==> config.mk <==
export PLATFORM = asap7
export DESIGN_NAME = stage_status_responder
export DESIGN_NICKNAME = d
export VERILOG_FILES = /design/src/rtl/stage_status_responder.sv
export SDC_FILE = /design/constraint.sdc
export NUM_CORES = 1
export LEC_CHECK = 0
export BUFFER_PORTS_ARGS = -buffer_cell BUFx3_ASAP7_75t_R
export CORE_AREA = 1 1 8 8.2
export CORNER = TC
export DETAILED_ROUTE_END_ITERATION = 10
export DIE_AREA = 0 0 9 9.2
export MAX_ROUTING_LAYER = M5
export SYNTH_ARGS = -nofsm -noshare
export SYNTH_HDL_FRONTEND = slang
export SYNTH_SLANG_ARGS = --single-unit
==> constraint.sdc <==
# times in ps, capacitances in fF
create_clock -name clk -period 260 [get_ports clk]
set_clock_uncertainty 15 [all_clocks]
set_input_delay 52 -clock clk [delete_from_list [all_inputs] [get_ports clk]]
set_output_delay 52 -clock clk [all_outputs]
set_load 1 [all_outputs]
==> src/rtl/stage_status_responder.sv <==
// Stage-side responder for the controller status interface.
// Three fixed-latency stage sequencers (M, C, D) each follow the sampled
// controller state and report IDLE/BUSY/DONE/FAULT on MS, CS and DS.

// One stage: IDLE -> BUSY for N clocks -> DONE, with sticky FAULT.
module stage_fsm #(
    parameter logic [1:0]  PHASE = 2'b01,
    parameter int unsigned N     = 3,
    parameter int unsigned CNT_W = 4
) (
    input  logic       clk,
    input  logic       rst,
    input  logic [1:0] state,
    input  logic       fault,
    output logic [1:0] status,
    output logic       to_done
);
    typedef enum logic [1:0] {
        S_IDLE  = 2'b00,
        S_BUSY  = 2'b01,
        S_DONE  = 2'b10,
        S_FAULT = 2'b11
    } st_e;

    localparam logic [CNT_W-1:0] LAST = CNT_W'(N - 1);

    st_e              st_q, st_d;
    logic [CNT_W-1:0] cnt_q, cnt_d;

    // State and counter registers; reset aborts any work in flight.
    always_ff @(posedge clk or posedge rst) begin
        if (rst) begin
            st_q  <= S_IDLE;
            cnt_q <= '0;
        end else begin
            st_q  <= st_d;
            cnt_q <= cnt_d;
        end
    end

    // Next-state: controller IDLE beats fault, fault beats abort, abort beats completion.
    always_comb begin
        st_d    = st_q;
        cnt_d   = cnt_q;
        to_done = 1'b0;
        case (st_q)
            S_IDLE: begin
                if (state == PHASE) begin
                    st_d  = S_BUSY;
                    cnt_d = '0;
                end
            end
            S_BUSY: begin
                if (state == 2'b00) begin
                    st_d  = S_IDLE;
                    cnt_d = '0;
                end else if (fault) begin
                    st_d = S_FAULT;
                end else if (state != PHASE) begin
                    st_d  = S_IDLE;
                    cnt_d = '0;
                end else if (cnt_q == LAST) begin
                    // Counter parks at N-1; it never wraps.
                    st_d    = S_DONE;
                    to_done = 1'b1;
                end else begin
                    cnt_d = cnt_q + 1'b1;
                end
            end
            S_DONE: begin
                // Faults are not observed once the work has completed.
                if (state != PHASE) begin
                    st_d  = S_IDLE;
                    cnt_d = '0;
                end
            end
            S_FAULT: begin
                // Sticky until the controller returns to IDLE.
                if (state == 2'b00) begin
                    st_d  = S_IDLE;
                    cnt_d = '0;
                end
            end
            default: st_d = S_IDLE;
        endcase
    end

    assign status = st_q;
endmodule

// Top: three stage sequencers plus the shared done pulse and busy summary.
module stage_status_responder #(
    parameter int unsigned M_CYCLES = 3,
    parameter int unsigned C_CYCLES = 6,
    parameter int unsigned D_CYCLES = 2,
    parameter int unsigned CNT_W    = 4
) (
    input  logic       clk,
    input  logic       rst,
    input  logic [1:0] state,
    input  logic [2:0] fault_in,
    output logic [1:0] MS,
    output logic [1:0] CS,
    output logic [1:0] DS,
    output logic       done_pulse,
    output logic       any_busy
);
    localparam int NUM_STAGES = 3;

    logic [NUM_STAGES-1:0][1:0] status;
    logic [NUM_STAGES-1:0]      to_done;
    logic                       done_evt_q, done_evt_d;
    logic                       done_pulse_q, done_pulse_d;

    // Stage g answers to phase code g+1 (M=01, C=10, D=11).
    for (genvar g = 0; g < NUM_STAGES; g++) begin : g_stage
        localparam int unsigned N = (g == 0) ? M_CYCLES :
                                    (g == 1) ? C_CYCLES : D_CYCLES;
        stage_fsm #(
            .PHASE (2'(g + 1)),
            .N     (N),
            .CNT_W (CNT_W)
        ) u_stage (
            .clk     (clk),
            .rst     (rst),
            .state   (state),
            .fault   (fault_in[g]),
            .status  (status[g]),
            .to_done (to_done[g])
        );
    end

    // The BUSY->DONE edge is captured once, then replayed as the pulse a
    // clock later, so the pulse lands on the cycle after DONE is first shown.
    always_comb begin
        done_evt_d   = |to_done;
        done_pulse_d = done_evt_q;
    end

    // Done-pulse pipeline registers.
    always_ff @(posedge clk or posedge rst) begin
        if (rst) begin
            done_evt_q   <= 1'b0;
            done_pulse_q <= 1'b0;
        end else begin
            done_evt_q   <= done_evt_d;
            done_pulse_q <= done_pulse_d;
        end
    end

    // Busy summary straight from the registered status codes.
    always_comb begin
        any_busy = 1'b0;
        for (int i = 0; i < NUM_STAGES; i++)
            any_busy = any_busy | (status[i] == 2'b01);
    end

    assign MS         = status[0];
    assign CS         = status[1];
    assign DS         = status[2];
    assign done_pulse = done_pulse_q;
endmodule

-- Yosys cells after proc, flatten, opt, wreduce, memory -nomap -nowiden
Index checks and enable logic that the tools add are counted.
- add/subtract/negate cells: 3
- equality and inequality tests: 36
- muxes and demuxes: 59
- bitwise logic cells: 2
- reductions and logical operators: 11
- operator list (cell ; number):
    $mux 4 ; 19
    $pmux 4 s4 ; 3
    $mux 2 ; 19
    $pmux 2 s4 ; 3
    $eq 2x2->1 const B ; 8
    $ne 2x1->1 const B ; 8
    $mux 1 ; 15
    $reduce_and 5->1 ; 3
    $add 4x1->4 const B ; 3
    $ne 4x4->1 const B ; 3
    $reduce_and 4->1 ; 3
    $ne 5x3->1 const B ; 2
    $eq 2x1->1 const B ; 4
    $logic_not 2->1 ; 4
    $ne 2x2->1 const B ; 4
    $ne 3x3->1 const B ; 2
    $ne 5x2->1 const B ; 1
    $eq 4x1->1 const B ; 1
    $eq 4x2->1 const B ; 1
    $eq 4x3->1 const B ; 1
    $ne 3x2->1 const B ; 1
    $reduce_or 3->1 ; 1
    $or 1x1->1 ; 2
- bits in registers: 20
- output and inout port bits: 8
- word-level logic and storage cells: 119

-- Depth between registers and ports, before layout
Gate-level depths: netlist of the first run.
- word-level depth: 7
- gate-level depth with buffers: 5
- gate-level depth less buffers: 5

-- Modules after synthesis
A second synthesis of the first run with hierarchy kept.
- cells, all modules: 155
- area total of the unflattened synthesis: 19.727 um2
- modules (own cells, without submodules) (module ; times used ; cells an instance ; area an instance (um2) ; seq. area each (um2)):
    stage_fsm at g_stage[2].u_stage ; 1 ; 51 ; 6.474 ; 2.274
    stage_fsm at g_stage[0].u_stage ; 1 ; 47 ; 5.992 ; 2.274
    stage_fsm at g_stage[1].u_stage ; 1 ; 46 ; 5.934 ; 2.274
    stage_status_responder ; 1 ; 11 ; 1.327 ; 0.758

-- Least setup slack after synthesis of the first run
Ideal clock, no wire load.
- path type: reg2reg
- start: reg g_stage[2].u_stage.st_q[0]
- end: reg g_stage[2].u_stage.cnt_q[2]
- data arrival time: 216.4 ps
- data required time: 226.3 ps
- path slack: 9.8 ps
- stages on the path, launching flop included: 6
- buffers on the path: 0
- clock period less this slack: 250.2 ps
- path through: DFFASRHQNx1 > INVx2 > AND4x1 > AND3x1 > AND4x1 > AO21x2
- word-level cells in the longest chain between the ends: 3
- elaborated cells on any way between the ends: 11
- RTL lines (what ; RTL line ; RTL):
    start, declared ; 27 ; st_e st_q, st_d;
    start signal, assigned ; 36 ; st_q <= st_d;
    $eq 2x1->1 (tied with other cells) ; 46 ; case (st_q)
    $ne 4x4->1 (no line) (tied with other cells) ; - ;
    $reduce_and 5->1 (no line) ; - ;
    end signal, assigned ; 37 ; cnt_q <= cnt_d;
    end, declared ; 28 ; logic [CNT_W-1:0] cnt_q, cnt_d;
Several ways; a longest one is shown, not always the timed one.
A chain may end at the register's enable or synchronous reset.

-- Final worst setup path of the first run
- start: reg g_stage[2].u_stage.st_q[1]
- end: out any_busy
- word-level cells in the longest chain between the ends: 2
- RTL lines (what ; RTL line ; RTL):
    $eq 2x1->1 ; 155 ; any_busy = any_busy | (status[i] == 2'b01);
    $or 1x1->1 ; 155 ;
    end, declared ; 106 ; output logic any_busy
Every way passes these cells.

==> impl_metrics.py, run 1 <==
metrics = {
    "drt": {
        "drt-pass1-iter-count": 2,
        "route.m4.wl_um": 35,
        "wl_per_cell_um": 1.58,
        "via_count": 1614,
        "wirelength_m2_um": 150,
        "avgViaCountPerCell": 6.38,
        "dr_wl_m3_um": 203,
        "drc": 0,
        "highest_layer": "M5",
        "drt_wl_total_um": 399,
        "first_iter_violations": 43,
        "detail-route-antenna-nets": 0,
    },
    "clock_network": {
        "ctsRootBufferMaster": "BUFx2",
        "cts-buffers-inserted": 3,
        "cts_num_sinks": 20,
        "tritoncts": "done",
        "worstSkewPairLatency_ps": 48,
        "max-clock-path-buffers": 2,
        "hold_buffers": 0,
        "clk_pin_slew_worst_paths_ps": 37,
        "htree_levels": 1,
    },
    "placed_design": {
        "placement.io_buffers": 14,
        "dp.final_hpwl_um": 306,
        "post-place-ws_ps": -4.66,
        "placed_cells_incl_taps": 242,
        "gp_congestion": 0.592,
    },
    "yosys": {
        "synthesis.yosys.warnings": 1,
        "synth_compound_gate_area_share_pct": 30.2,
        "area_share_of_fa_ha_maj_cells_after_synthesis_pct": 0,
        "combinational_family_with_the_most_area_after_synthesis": "compound AO/OA/AOI/OAI gates",
        "synth_cells": 142,
        "dominantRegCellSynth": "DFFASRHQNx1",
        "synthSimpleGateAreaFrac_pct": 22.5,
        "synthDominantCellAreaShare_pct": 39.9,
        "synthesis.area_um2": 19.0,
        "part_of_the_yosys_area_used_for_sequential_elements_pct": 39.9,
        "asyncSetResetFlopFracSynth_pct": 100,
        "yosys.area_share.xor_xnor_pct": 0,
        "postSynthAreaPerCell_um2": 0.134,
        "leading_post_synthesis_cells_by_cell_area": "DFFASRHQNx1, OA21x2, AO21x1",
        "synthDominantAreaCellType": "DFFASRHQNx1",
        "synth.lib_cells_used.distinct": 31,
        "synth-seq-cells": 20,
    },
    "die": {
        "ios": 15,
        "horizontal_extent_of_the_die_um": 9,
        "fp.coreArea_um2": 48.9,
        "floorplan.initialDensity_pct": 38.9,
        "num_rows": 26,
        "die_area_um2": 82.8,
        "die-height_um": 9.20,
    },
    "run_status": {
        "outcome": "finished, violations left",
        "failing_checks": "negative setup slack",
    },
    "finish": {
        "antenna-diode-count": 0,
        "syn2layout_area_growth_pct": 31.4,
        "layout_commonest_cell": "BUFx3",
        "layout.nets": 209,
        "fraction_of_layout_cells_with_a_size_suffix_above_1_pct": 40.8,
        "finalCoreUtilization_pct": 51.1,
        "mostFrequentLayoutCells": "BUFx3, DFFASRHQNx1, TIEHIx1",
        "layout.cells.non_filler": 253,
    },
    "sta": {
        "fmax_mhz": 3680,
        "final.hold.worst_slack_ps": 23.4,
        "grt_setup_unrepaired": "yes",
        "post-route-period-util_pct": 105,
        "hold_viol_final": 0,
        "post-route-worst-setup-slack_ps": -12.1,
        "finalMaxSlewViolations": 0,
        "slew_headroom_pct": 46.2,
        "fin_tns_setup_ps": -12.1,
        "fin_crit_ps": 272,
        "setup_viol": 1,
        "worst_pin_slew_ps": 172,
    },
    "global_routing": {
        "grt_first_pass_wirelength_um": 655,
        "grtUsageTotal_pct": 7.93,
        "grt_residual_overflow": 0,
        "grt_max_degree": 21,
        "first_global_vias": 1446,
    },
    "power_and_ir_drop": {
        "worst_ir_drop_vdd_mv": 2.16,
        "power.density_cell_area_nw_per_um2": 8960,
        "leakagePower_nw": 19.2,
    },
    "critical_path": {
        "reg2reg_depth": 5,
        "reg2reg_setup_slack_ps": 3,
        "critical_path.endpoint": "any_busy",
        "path_class": "flip-flop to primary output",
        "worstPathMaxFanout": 2,
        "critical_path_arrival_ps": 205,
        "worst_r2r_startpoint": "g_stage[1].u_stage.cnt_q[1]",
        "crit_start": "g_stage[2].u_stage.status[1]",
        "worst_setup_path_start_kind": "flip-flop",
        "critical_path.reg2reg.endpoint": "g_stage[1].u_stage.cnt_q[3]",
        "setup.worst_path.end_class": "primary output",
        "critPathRequiredTime_ps": 193,
    },
    "hold_path": {
        "holdCritPathClass": "primary input to flip-flop",
    },
    "flow_run": {
        "max-cap-violations": 0,
    },
}
## kinds of logic after synthesis
| kind of cell | Yosys count |
|---|---|
| flops | 20 |
| compound gates | 49 |
| simple gates | 45 |
| buf+inv | 27 |
| other cells | 1 |
## power by group
group          leakage (nW)  total (mW)  internal, mW  switching [mW]
Sequential             2.96      0.0725        0.0664         0.00614
Combinational          16.0       0.108        0.0560          0.0522
Clock                 0.281      0.0432        0.0136          0.0296
## critical path, cell delays in order (launching register included)
cell and delay, ps:
DFFASRHQNx1 71, BUFx3 26, AO222x2 41, BUFx3 19
## state kept, by name, summed over array words and instances, names as in the netlist
name,count
g_stage.u_stage.cnt_q,12
done_pulse,1
done_evt_q,1
g_stage.u_stage.status,6
## per-layer routing
metal	track usage [%]	vias to the layer above
M1	-	617
M2	13.7	893
M3	12.4	89
M4	1.84	15
M5	1.63	0
M6	-	0
M7	-	-
## layout make-up
cell class | count | area [um2]
tie | 20 | 0.875
tap | 52 | 1.52
timing repair buffer | 38 | 3.50
multi-input combinational | 94 | 10.0
inverter | 25 | 1.20
fill | 274 | 23.9
clock buffer | 3 | 0.219
clock inverter | 1 | 0.0729
sequential | 20 | 7.58
## how the worst min path moves through the flow
| stage | start | endpoint | slack (ps) | cells after the start |
|---|---|---|---|---|
| floorplan | done_evt_q | done_pulse | 32 | 1 |
| global placement | done_evt_q | done_pulse | 32 | 1 |
| detailed placement | done_evt_q | done_pulse | 33 | 1 |
| CTS | state[0] | g_stage[1].u_stage.status[1] | 23 | 3 |
| global route | state[0] | g_stage[1].u_stage.status[0] | 23 | 3 |
| finish | state[0] | g_stage[1].u_stage.status[0] | 23 | 3 |
## metrics by stage
stage / instance area (um2) / total power, mW
finish: 25.0 / 0.224
CTS: 24.5 / 0.222
floorplan: 19.8 / 0.144
detailed placement: 23.9 / 0.176
global placement: 23.9 / 0.174
global route: 25.0 / 0.232
## cells in the mapped netlist (2+ instances only)
| cell | count |
|---|---|
| DFFASRHQNx1 | 20 |
| INVx1 | 20 |
| OA21x2 | 18 |
| AO21x1 | 11 |
| AND4x1 | 9 |
| OR3x1 | 9 |
| AND3x1 | 8 |
| AND2x2 | 6 |
| INVx2 | 5 |
| AOI211x1 | 4 |
| NOR2x1 | 4 |
| AO32x1 | 3 |
| OA211x2 | 3 |
| AND5x1 | 2 |
| OAI22x1 | 2 |
| OR2x2 | 2 |
| OR5x1 | 2 |
## timing repair
item	4_1_cts	5_1_grt
resized for setup	0	4
setup endpoints to repair	1	5
setup buffers	3	4
pin swaps	0	5
Note: power is estimated with default switching activity, not from simulation.
==> inputs of run 2 (changes only) <==
BUFFER_PORTS_ARGS = -buffer_cell BUFx2_ASAP7_75t_R   (was -buffer_cell BUFx3_ASAP7_75t_R)
==> impl_metrics.py, run 2 (synthesis results as in run 1) <==
metrics = {
    "run_status": {
        "outcome": "finished, violations left",
        "failing_checks": "negative setup slack",
    },
    "finish": {
        "layout.nets": 215,
        "top_register": "g_stage.u_stage.cnt_q",
        "fraction_of_layout_cells_with_a_size_suffix_above_1_pct": 42.5,
        "layout_commonest_cell": "BUFx3",
        "syn2layout_area_growth_pct": 32.4,
        "flip_flop_count_of_the_largest_register_after_layout": 12,
        "antenna-diode-count": 0,
        "multiInputGateArea_um2": 10.0,
        "register_area_um2": 7.58,
        "filler_cell_count": 284,
        "mostFrequentLayoutCells": "BUFx3, DFFASRHQNx1, TIEHIx1",
    },
    "clock_network": {
        "cts_num_sinks": 20,
        "max-clock-path-buffers": 2,
        "ctsRootBufferMaster": "BUFx2",
        "tritoncts": "done",
        "cts-buffers-inserted": 3,
        "htree_levels": 1,
        "clk_pin_slew_worst_paths_ps": 38,
        "hold_buffers": 0,
        "worstSkewPairLatency_ps": 48,
    },
    "die": {
        "fp.coreArea_um2": 48.9,
        "die-height_um": 9.20,
        "num_rows": 26,
        "ios": 15,
        "horizontal_extent_of_the_die_um": 9,
        "die_area_um2": 82.8,
        "floorplan.initialDensity_pct": 38.9,
    },
    "drt": {
        "via_count": 1647,
        "drt-pass1-iter-count": 3,
        "first_iter_violations": 35,
        "drc": 0,
        "detail-route-antenna-nets": 0,
        "wl_per_cell_um": 1.61,
        "avgViaCountPerCell": 6.36,
        "drt_wl_total_um": 417,
    },
    "sta": {
        "hold_viol_final": 0,
        "finalMaxSlewViolations": 0,
        "grt_setup_unrepaired": "yes",
        "setup_viol": 1,
        "fmax_mhz": 3690,
        "worst_pin_slew_ps": 173,
        "fin_crit_ps": 271,
        "slew_headroom_pct": 46.0,
        "post-route-worst-setup-slack_ps": -10.6,
        "post-route-period-util_pct": 104,
    },
    "power_and_ir_drop": {
        "cellInternalPower_uw": 134,
        "switchingPower_uw": 88.5,
        "leakagePower_nw": 19.1,
        "worst_ir_drop_vdd_mv": 1.90,
        "part_of_the_power_in_the_clock_network_pct": 19.9,
        "power.sequential.fraction_pct": 32.4,
        "fin_total_pwr_uw": 222,
        "power.density_cell_area_nw_per_um2": 8830,
        "sw_share_pct": 39.8,
        "power.combinational.fraction_pct": 47.7,
    },
    "placed_design": {
        "post-place-ws_ps": -0.275,
        "placement.io_buffers": 14,
        "gp_congestion": 0.611,
        "dp.final_hpwl_um": 328,
    },
    "critical_path": {
        "critPathRequiredTime_ps": 193,
        "critical_path.slowest_cell": "DFFASRHQNx1",
        "reg2reg_depth": 5,
        "worstPathMaxFanout": 2,
        "setup.worst_path.end_class": "primary output",
        "cp_most_frequent_cell": "BUFx3",
        "critical_path_arrival_ps": 204,
        "critical_path.max_stage_delay_ps": 69,
        "timing.critical_path.cells": "BUFx3 -> AO222x2 -> BUFx3",
        "worst_setup_path_start_kind": "flip-flop",
        "path_class": "flip-flop to primary output",
    },
    "global_routing": {
        "grt_first_pass_wirelength_um": 686,
        "grt_max_degree": 21,
        "first_global_vias": 1552,
        "grtUsageTotal_pct": 8.36,
        "grt_residual_overflow": 0,
    },
    "flow_run": {
        "max-cap-violations": 0,
    },
    "hold_path": {
        "holdCritPathClass": "primary input to async pin",
    },
}
[run 2: changes by cell type in the layout (fill, tap and decap cells not counted)]
cell / delta
INVx3: -1
INVx2: +1
BUFx2: +13
BUFx6f: -2
BUFx3: -5
[run 2: what timing repair did]
action                                  CTS  global route
resized for setup                         1             1
pin swaps                                 1             5
endpoints found under the setup margin    4             4
setup buffers                             6             2
cloned                                    0             0
[run 2: final cells by class]
class	instances	area share (%)
inverters	25	4.69
clock buffers	3	0.869
multi-input cells	94	39.8
tie cells	20	3.47
well taps	52	6.02
clock inverters	1	0.290
repair buffers	44	14.8
flip-flops and latches	20	30.1
[run 2: final timing paths]
check | start | end | slack (ps)
min in group clk | fault_in[2] | g_stage[2].u_stage.status[0] | 29
max in group asynchronous | rst | g_stage[1].u_stage.cnt_q[2] | 173
worst max-delay path | g_stage[2].u_stage.status[1] | any_busy | -11
worst min-delay path | rst | g_stage[2].u_stage.status[1] | 25
worst min register to register | done_evt_q | done_pulse | 30
worst max register to register | g_stage[1].u_stage.cnt_q[3] | g_stage[1].u_stage.cnt_q[1] | 4
[run 2: worst max-delay path, delay by kind of cell (launching register included)]
kind | cells | cell delay [ps]
buffers and inverters | 2 | 44
flip-flops | 1 | 69
AO/OA/AOI/OAI | 1 | 41
[run 2: power by group through the flow]
stage               combinational, mW  clock, mW  sequential, mW
floorplan                      0.0664          0          0.0779
global placement               0.0973          0          0.0749
detailed placement             0.0986          0          0.0751
CTS                             0.106     0.0452          0.0720
global route                    0.111     0.0475          0.0724
finish                          0.106     0.0443          0.0720
[run 2: per-stage QoR]
| stage | cells | TNS (ps) | util (%) | instance area, um2 | hold slack (ps) |
|---|---|---|---|---|---|
| finish | 259 | -10.6 | 51.5 | 25.2 | 25.3 |
| CTS | 257 | -12.4 | 51.1 | 25.0 | 26.1 |
| floorplan | 161 | 0 | - | 19.8 | 31.6 |
| detailed placement | 247 | -0.474 | 49.4 | 24.2 | 33.2 |
| global route | 259 | -18.9 | 51.5 | 25.2 | 27.3 |
| global placement | 247 | 0 | 49.4 | 24.2 | 31.8 |
[run 2: layer usage]
layer / wire length [um] / global-route usage (%)
M7: 0 / -
M6: 0 / -
M5: 10 / 1.58
M4: 39 / 1.53
M3: 221 / 14.0
M2: 146 / 13.7
==> inputs of run 3 (changes only) <==
CORE_AREA = 1 1 7.1 7.3   (was 1 1 8 8.2)
DIE_AREA = 0 0 8.1 8.3   (was 0 0 9 9.2)
PLACE_DENSITY = 0.76   (was default)
==> impl_metrics.py, run 3 (synthesis results as in run 1) <==
metrics = {
    "power_and_ir_drop": {
        "leakagePower_nw": 19.1,
        "worst_ir_drop_vdd_mv": 2.74,
        "fin_total_pwr_uw": 231,
        "power.density_cell_area_nw_per_um2": 9240,
    },
    "sta": {
        "setup_viol": 1,
        "finalMaxSlewViolations": 0,
        "slew_headroom_pct": 48.6,
        "worst_pin_slew_ps": 164,
        "hold_viol_final": 0,
        "fin_crit_ps": 262,
        "grt_setup_unrepaired": "yes",
        "post-route-worst-setup-slack_ps": -1.54,
        "fmax_mhz": 3820,
        "post-route-period-util_pct": 101,
        "final.hold.worst_slack_ps": 23.3,
    },
    "placed_design": {
        "placement.io_buffers": 14,
        "placed_cells_incl_taps": 241,
        "dp.final_hpwl_um": 299,
        "dpl-instance-area_um2": 24.0,
        "gp_congestion": 0.578,
    },
    "clock_network": {
        "ctsRootBufferMaster": "BUFx2",
        "worstSkewPairLatency_ps": 46,
        "tritoncts": "done",
        "cts-buffers-inserted": 3,
        "max-clock-path-buffers": 2,
        "cts_num_sinks": 20,
        "htree_levels": 1,
        "clk_pin_slew_worst_paths_ps": 36,
    },
    "flow_run": {
        "max-cap-violations": 0,
    },
    "drt": {
        "drt-pass1-iter-count": 4,
        "dr_wl_m3_um": 197,
        "detail-route-antenna-nets": 0,
        "drt_wl_total_um": 391,
        "via_count": 1637,
        "wl_per_cell_um": 1.55,
        "avgViaCountPerCell": 6.50,
        "first_iter_violations": 26,
        "route.m4.wl_um": 35,
        "wirelength_m2_um": 152,
        "drc": 0,
    },
    "critical_path": {
        "critical_path.reg2reg.endpoint": "g_stage[1].u_stage.cnt_q[3]",
        "worst_r2r_startpoint": "g_stage[1].u_stage.cnt_q[1]",
        "setup.worst_path.end_class": "primary output",
        "critPathRequiredTime_ps": 193,
        "reg2reg_depth": 5,
        "worstPathMaxFanout": 4,
        "reg2reg_setup_slack_ps": 2,
        "worst_setup_path_start_kind": "flip-flop",
        "critical_path_arrival_ps": 195,
        "path_class": "flip-flop to primary output",
    },
    "finish": {
        "register_area_um2": 7.58,
        "fraction_of_layout_cells_with_a_size_suffix_above_1_pct": 42.2,
        "filler_cell_count": 194,
        "antenna-diode-count": 0,
        "multiInputGateArea_um2": 10.0,
        "syn2layout_area_growth_pct": 31.6,
        "layout.cells.non_filler": 252,
        "flip_flop_count_of_the_largest_register_after_layout": 12,
        "layout_commonest_cell": "BUFx3",
        "layout.nets": 214,
        "finish.instance_area_um2": 25.0,
        "mostFrequentLayoutCells": "BUFx3, DFFASRHQNx1, TIEHIx1",
        "top_register": "g_stage.u_stage.cnt_q",
    },
    "run_status": {
        "outcome": "finished, violations left",
        "failing_checks": "negative setup slack",
    },
    "die": {
        "floorplan.initialDensity_pct": 50.6,
        "die-height_um": 8.30,
        "horizontal_extent_of_the_die_um": 8.10,
        "ios": 15,
        "num_rows": 23,
        "fp.coreArea_um2": 37.6,
        "die_area_um2": 67.2,
    },
    "global_routing": {
        "first_global_vias": 1470,
        "grt_residual_overflow": 0,
        "grt_first_pass_wirelength_um": 643,
        "grt_max_degree": 21,
        "grtUsageTotal_pct": 9.56,
    },
    "hold_path": {
        "holdCritPathClass": "primary input to async pin",
    },
}
[run 3: worst max-delay path by stage]
| stage | startpoint | endpoint | slack, ps | cells after the start |
|---|---|---|---|---|
| floorplan | g_stage[2].u_stage.status[0] | g_stage[2].u_stage.cnt_q[2] | 10 | 5 |
| global placement | state[1] | g_stage[0].u_stage.cnt_q[1] | 6 | 6 |
| detailed placement | state[1] | g_stage[0].u_stage.cnt_q[1] | 4 | 6 |
| CTS | g_stage[0].u_stage.status[1] | any_busy | -8 | 3 |
| global route | g_stage[2].u_stage.status[0] | any_busy | -7 | 3 |
| finish | g_stage[2].u_stage.status[0] | any_busy | -2 | 3 |
[run 3: metrics by stage]
stage / setup WS (ps) / util (%) / TNS [ps]
2_1_floorplan: 9.82 / - / 0
3_3_place_gp: 6.21 / 63.9 / 0
3_5_place_dp: 4.06 / 63.9 / 0
4_1_cts: -7.63 / 65.6 / -7.63
5_1_grt: -6.75 / 66.6 / -12.5
6_report: -1.54 / 66.6 / -1.54
[run 3: report_power, final]
part           leakage (nW)  switching [mW]  internal (mW)  total [mW]
sequential             2.96         0.00621         0.0664      0.0726
combinational          15.7          0.0517         0.0533       0.105
clock                 0.443          0.0288         0.0248      0.0536
[run 3: what timing repair did]
item,4_1_cts,5_1_grt
setup buffers,5,5
pin swaps,0,5
hold buffers,0,0
gates cloned,0,0
resized for setup,1,1
endpoints found under the setup margin,2,7
[run 3: layout make-up]
| cell class | count | area share [%] |
|---|---|---|
| clock buffer | 4 | 1.57 |
| inverter | 25 | 4.72 |
| multi-input combinational | 94 | 40.0 |
| sequential | 20 | 30.3 |
| tap | 46 | 5.36 |
| tie | 20 | 3.50 |
| timing repair buffer | 43 | 14.5 |
[run 3: worst max-delay path, stage by stage, from the launching register on]
cell and delay, ps:
DFFASRHQNx1 69, INVx2 16, AO222x2 44, BUFx3 19
[run 3: metal layers]
layer	vias to the layer above	track usage, %	share of wire [%]
M1	627	-	-
M2	884	16.9	39
M3	115	15.5	50
M4	11	1.59	9.0
M5	0	1.51	1.5
M6	0	-	0
M7	-	-	0
